[src/rtl/div_nrest_param.sv]
// Sequential non-restoring divider: one quotient bit per cycle, with signed and unsigned modes.
// Divide-by-zero and most-negative/-1 overflow are flagged alongside the result.
module div_nrest_param #(
  parameter int N = 8
) (
  input  logic         clk,
  input  logic         rst,
  input  logic         start,
  input  logic         signed_mode,
  input  logic [N-1:0] dividend,
  input  logic [N-1:0] divisor,
  output logic         busy,
  output logic         done,
  output logic [N-1:0] quotient,
  output logic [N-1:0] remainder,
  output logic         div_by_zero,
  output logic         ovf
);

  localparam int CW = $clog2(N + 1);
  localparam logic [N-1:0] ONE      = N'(1);
  localparam logic [N-1:0] MOST_NEG = {1'b1, {(N-1){1'b0}}};

  typedef enum logic [1:0] {IDLE, RUN, CORR, DONE} state_t;

  state_t               state;
  logic [CW-1:0]        cnt;
  logic signed [N:0]    acc;
  logic [N-1:0]         q_reg;
  logic [N-1:0]         m_reg;
  logic                 q_neg;
  logic                 r_neg;
  logic                 ovf_pend;

  logic signed [N:0]    m_ext;
  logic signed [N:0]    acc_sh;
  logic signed [N:0]    acc_nx;
  logic [N-1:0]         rem_mag;

  function automatic logic [N-1:0] mag(input logic [N-1:0] v, input logic sm);
    return (sm && v[N-1]) ? (~v + ONE) : v;
  endfunction

  function automatic logic [N-1:0] cneg(input logic [N-1:0] v, input logic neg);
    return neg ? (~v + ONE) : v;
  endfunction

  // One non-restoring step; the partial remainder stays in [-M, M) so N+1 bits suffice.
  always_comb begin
    m_ext   = {1'b0, m_reg};
    acc_sh  = {acc[N-1:0], q_reg[N-1]};
    acc_nx  = acc[N] ? (acc_sh + m_ext) : (acc_sh - m_ext);
    rem_mag = acc[N] ? (acc[N-1:0] + m_reg) : acc[N-1:0];
  end

  // Datapath registers: no reset, their contents only matter once an operation is accepted.
  always_ff @(posedge clk) begin
    case (state)
      IDLE: begin
        if (start) begin
          acc      <= '0;
          q_reg    <= mag(dividend, signed_mode);
          m_reg    <= mag(divisor, signed_mode);
          q_neg    <= signed_mode & (dividend[N-1] ^ divisor[N-1]);
          r_neg    <= signed_mode & dividend[N-1];
          ovf_pend <= signed_mode && (dividend == MOST_NEG) && (divisor == {N{1'b1}});
        end
      end
      RUN: begin
        acc   <= acc_nx;
        q_reg <= {q_reg[N-2:0], ~acc_nx[N]};
      end
      default: ;
    endcase
  end

  // Control FSM with registered status and result outputs.
  always_ff @(posedge clk) begin
    if (rst) begin
      state       <= IDLE;
      cnt         <= '0;
      busy        <= 1'b0;
      done        <= 1'b0;
      quotient    <= '0;
      remainder   <= '0;
      div_by_zero <= 1'b0;
      ovf         <= 1'b0;
    end else begin
      case (state)
        IDLE: begin
          done <= 1'b0;
          if (start) begin
            busy <= 1'b1;
            cnt  <= CW'(N);
            if (divisor == '0) begin
              state       <= DONE;
              done        <= 1'b1;
              quotient    <= '1;
              remainder   <= dividend;
              div_by_zero <= 1'b1;
              ovf         <= 1'b0;
            end else begin
              state <= RUN;
            end
          end
        end
        RUN: begin
          cnt <= cnt - CW'(1);
          if (cnt == CW'(1)) state <= CORR;
        end
        CORR: begin
          quotient    <= cneg(q_reg, q_neg);
          remainder   <= cneg(rem_mag, r_neg);
          div_by_zero <= 1'b0;
          ovf         <= ovf_pend;
          done        <= 1'b1;
          state       <= DONE;
        end
        DONE: begin
          done  <= 1'b0;
          busy  <= 1'b0;
          state <= IDLE;
        end
        default: state <= IDLE;
      endcase
    end
  end

endmodule

[config.mk]
export PLATFORM = asap7
export DESIGN_NAME = div_nrest_param
export DESIGN_NICKNAME = d
export VERILOG_FILES = /design/src/rtl/div_nrest_param.sv
export SDC_FILE = /design/constraint.sdc
export NUM_CORES = 1
export LEC_CHECK = 0
export BUFFER_PORTS_ARGS = -buffer_cell BUFx2_ASAP7_75t_R
export CAP_MARGIN = 20
export CELL_PAD_IN_SITES_DETAIL_PLACEMENT = 2
export CELL_PAD_IN_SITES_GLOBAL_PLACEMENT = 2
export CORE_MARGIN = 1.2
export CORE_UTILIZATION = 43
export CORNER = TC
export DETAILED_ROUTE_END_ITERATION = 7
export PLACE_DENSITY = 0.86
export SYNTH_ARGS = -nofsm -noshare
export SYNTH_HDL_FRONTEND = slang
export SYNTH_SLANG_ARGS = --single-unit
[constraint.sdc]
# times in ps, capacitances in fF
create_clock -name clk -period 1050 [get_ports clk]
set_clock_uncertainty 5 [all_clocks]
set_input_delay 105 -clock clk [delete_from_list [all_inputs] [get_ports clk]]
set_output_delay 105 -clock clk [all_outputs]
set_load 1 [all_outputs]
==> flow_summary.yaml <==
die:
  fp.dieH_um: 14.1
  ios: 40
  rows: 42
  die_w_um: 14.1
  start_util_pct: 44.5
  die_area_um2: 198
  fp.coreArea_um2: 132
clock_network:
  cts.clk_slew.worst_paths_ps: 30
  post-cts-setup-buffers: 0
  cts_tree: "built"
  cts_buffer_depth: 2
  htreeDepth: 2
  cts_inserted_buffers: 5
  ctsHoldBuffers: 0
  cts_resized: 0
  clk_latency_ps: 61
  root_buffer: "BUFx4"
  cts_sinks: 54
global_route:
  grt_pass1_vias: 4131
  grt-ovfl-total: 0
  grt_pass1_wl_um: 2060
  grt_usage_pct: 8.10
  grt_max_degree: 22
place:
  io_buffers: 39
  place_congestion: 0.577
  dp_hpwl_um: 1000
  place_area_um2: 61.2
sta:
  rsz0062_at_grt: "no"
  finalSetupTns_ps: 0
  post-route-min-period_ps: 595
  slew_violations: 0
  fmax_ghz: 1.68
  final-setup-viol-count: 0
  fin_crit_sh_pct: 56.7
  tightest_slew_ps: 188
  finalHoldViolCount: 0
  relSlewSlack_pct: 41.3
job:
  drv_cap: 0
worst_setup_path:
  reg2reg_depth: 12
  cp_slowest_stage_delay_ps: 115
  crit_type: "reg2reg"
  worstReg2RegStart: "acc[8]$_SDFFCE_PN0P_"
  r2r_slack_ps: 455
  cpMaxStageDelayCell: "INVx1"
  crit_top_cell: "FAx1"
  crit_chain: "INVx1 > AO21x1 > XNOR2x2 > FAx1 > FAx1 > OR2x2 > OA31x2 > OAI21x1 > MAJx2 > AND4x1 > OR3x1 > OA21x2"
  critPathLaunchType: "flop"
  crit_path_end_kind: "flop"
  crit_path_max_fanout: 21
  cp.arrival_ps: 642
  crit_required_ps: 1098
  r2r-end: "acc[8]$_SDFFCE_PN0P_"
logic_synthesis:
  syn_area_um2: 58.6
  synth.avg_cell_area_um2: 0.126
  syn_inst: 467
  yosys_warnings: 1
  synth_seq_area_share_pct: 26.9
  ys_ff_latch: 54
  synth_cell_types: 40
  synthesis.nets: 491
hold_path:
  worst_hold_path.num_cells: 1
  worstHoldStart: "ovf_pend$_DFFE_PP_"
  hold_path.class: "reg2reg"
  min_to: "ovf_pend$_DFFE_PP_"
outcome:
  run_status: "completed"
route:
  drtAntennaViolNets: 0
  routedWlPerCell_um: 2.28
  postRouteWirelength_um: 1290
  vias: 4098
  via_per_inst: 7.25
  first_pass_iters: 3
  drtIter0Drc: 76
  drc: 0
layout:
  finalInstanceArea_um2: 62.5
  layout_common_cells: "INVx1, DFFHQNx1, BUFx2, XNOR2x2, OA21x2"
  largest_register: "acc"
  area_growth_pct: 6.51
  final_core_util_pct: 47.4
  final_nets: 504
  layout_commonest_cell: "INVx1"
  drive_gt1_share_pct: 39.3
  largest_reg_flops: 9
  antenna_cells: 0
  fillers: 866
power_and_ir_drop:
  leakage_nw: 50.3
  peakVddDrop_v: 0.00123
  power_uw: 379
  power.density_nw_per_um2: 6060
through the flow:
step	cells	hold WS (ps)	setup slack, ps
finish	565	47.9	455
CTS	565	48.4	460
detailed placement	557	49.2	463
global placement	557	49.0	474
global route	565	49.7	438
floorplan	467	47.4	557
worst max-delay path, delay by kind of cell (launching register included):
| kind | cells | cell delay, ps |
|---|---|---|
| adder cells (fa/ha/maj) | 3 | 120 |
| buffers and inverters | 1 | 115 |
| AO/OA/AOI/OAI | 4 | 108 |
| flip-flops | 1 | 104 |
| AND/OR/NAND/NOR | 3 | 91 |
| XOR/XNOR | 1 | 39 |
layer usage:
| layer | vias up | wire length [um] | GRT usage (%) |
|---|---|---|---|
| M3 | 141 | 661 | 17.8 |
| M7 | - | 0 | 0 |
| M5 | 0 | 34 | 1.81 |
| M4 | 28 | 64 | 1.69 |
| M6 | 0 | 0 | 0 |
| M1 | 1622 | - | - |
| M2 | 2307 | 527 | 17.7 |
cell usage after synthesis (all sizes together):
cell type / instances / area (um^2)
AND5: 3 / 0.525
AO31: 3 / 0.700
OR3: 23 / 2.01
OR4: 5 / 0.510
MAJ: 4 / 0.525
AND3: 22 / 1.92
BUF: 33 / 2.74
AOI22: 2 / 0.292
OAI22: 11 / 1.60
OA21: 30 / 3.06
OR5: 1 / 0.117
NOR2: 16 / 1.40
AO21: 26 / 2.27
OR2: 16 / 1.40
OA33: 1 / 0.146
AO32: 6 / 0.700
AO221: 10 / 1.46
NAND2: 20 / 1.75
OA211: 13 / 1.52
AOI211: 4 / 0.700
AO22: 1 / 0.131
NOR3: 3 / 0.481
AND2: 21 / 1.84
FA: 4 / 0.816
AOI21: 7 / 0.816
XNOR2: 39 / 6.30
OA31: 1 / 0.219
INV: 55 / 2.41
DFFHQN: 54 / 15.7
AND4: 5 / 0.525
XOR2: 12 / 1.92
NAND3: 1 / 0.160
OA222: 3 / 0.525
OAI21: 12 / 1.40
logic make-up (layout without fill, tap and decap cells):
logic type | count (synthesis) | count (layout) | synth area share (%)
compound gates | 130 | 130 | 26.5
flops | 54 | 54 | 26.9
fa+ha+maj | 8 | 8 | 2.29
xor+xnor | 51 | 51 | 14.0
buf+inv | 88 | 102 | 8.78
simple gates | 136 | 136 | 21.6
worst max-delay path by stage:
| stage | startpoint | slack, ps | end | depth (start not counted) |
|---|---|---|---|---|
| floorplan | acc[8]$_SDFFCE_PN0P_ | 557 | acc[8]$_SDFFCE_PN0P_ | 14 |
| global placement | acc[8]$_SDFFCE_PN0P_ | 474 | acc[8]$_SDFFCE_PN0P_ | 12 |
| detailed placement | acc[8]$_SDFFCE_PN0P_ | 463 | acc[8]$_SDFFCE_PN0P_ | 12 |
| CTS | acc[8]$_SDFFCE_PN0P_ | 460 | acc[8]$_SDFFCE_PN0P_ | 12 |
| global route | acc[8]$_SDFFCE_PN0P_ | 438 | acc[8]$_SDFFCE_PN0P_ | 12 |
| finish | acc[8]$_SDFFCE_PN0P_ | 455 | acc[8]$_SDFFCE_PN0P_ | 12 |
layout make-up:
cell class | instances | area [um^2] | area share (%)
Clock buffer | 8 | 1.27 | 2.03
Tap cell | 84 | 2.45 | 3.92
Timing Repair Buffer | 39 | 2.84 | 4.55
Sequential cell | 54 | 15.7 | 25.2
Inverter | 55 | 2.41 | 3.85
Multi-Input combinational cell | 325 | 37.7 | 60.4
report_power, final:
part / total [mW] / internal [mW] / switching [mW]
sequential: 0.121 / 0.0873 / 0.0337
clock: 0.0443 / 0.0238 / 0.0204
combinational: 0.213 / 0.119 / 0.0945
total: 0.379 / 0.230 / 0.149
No activity file was read; power rests on OpenSTA's default activity.
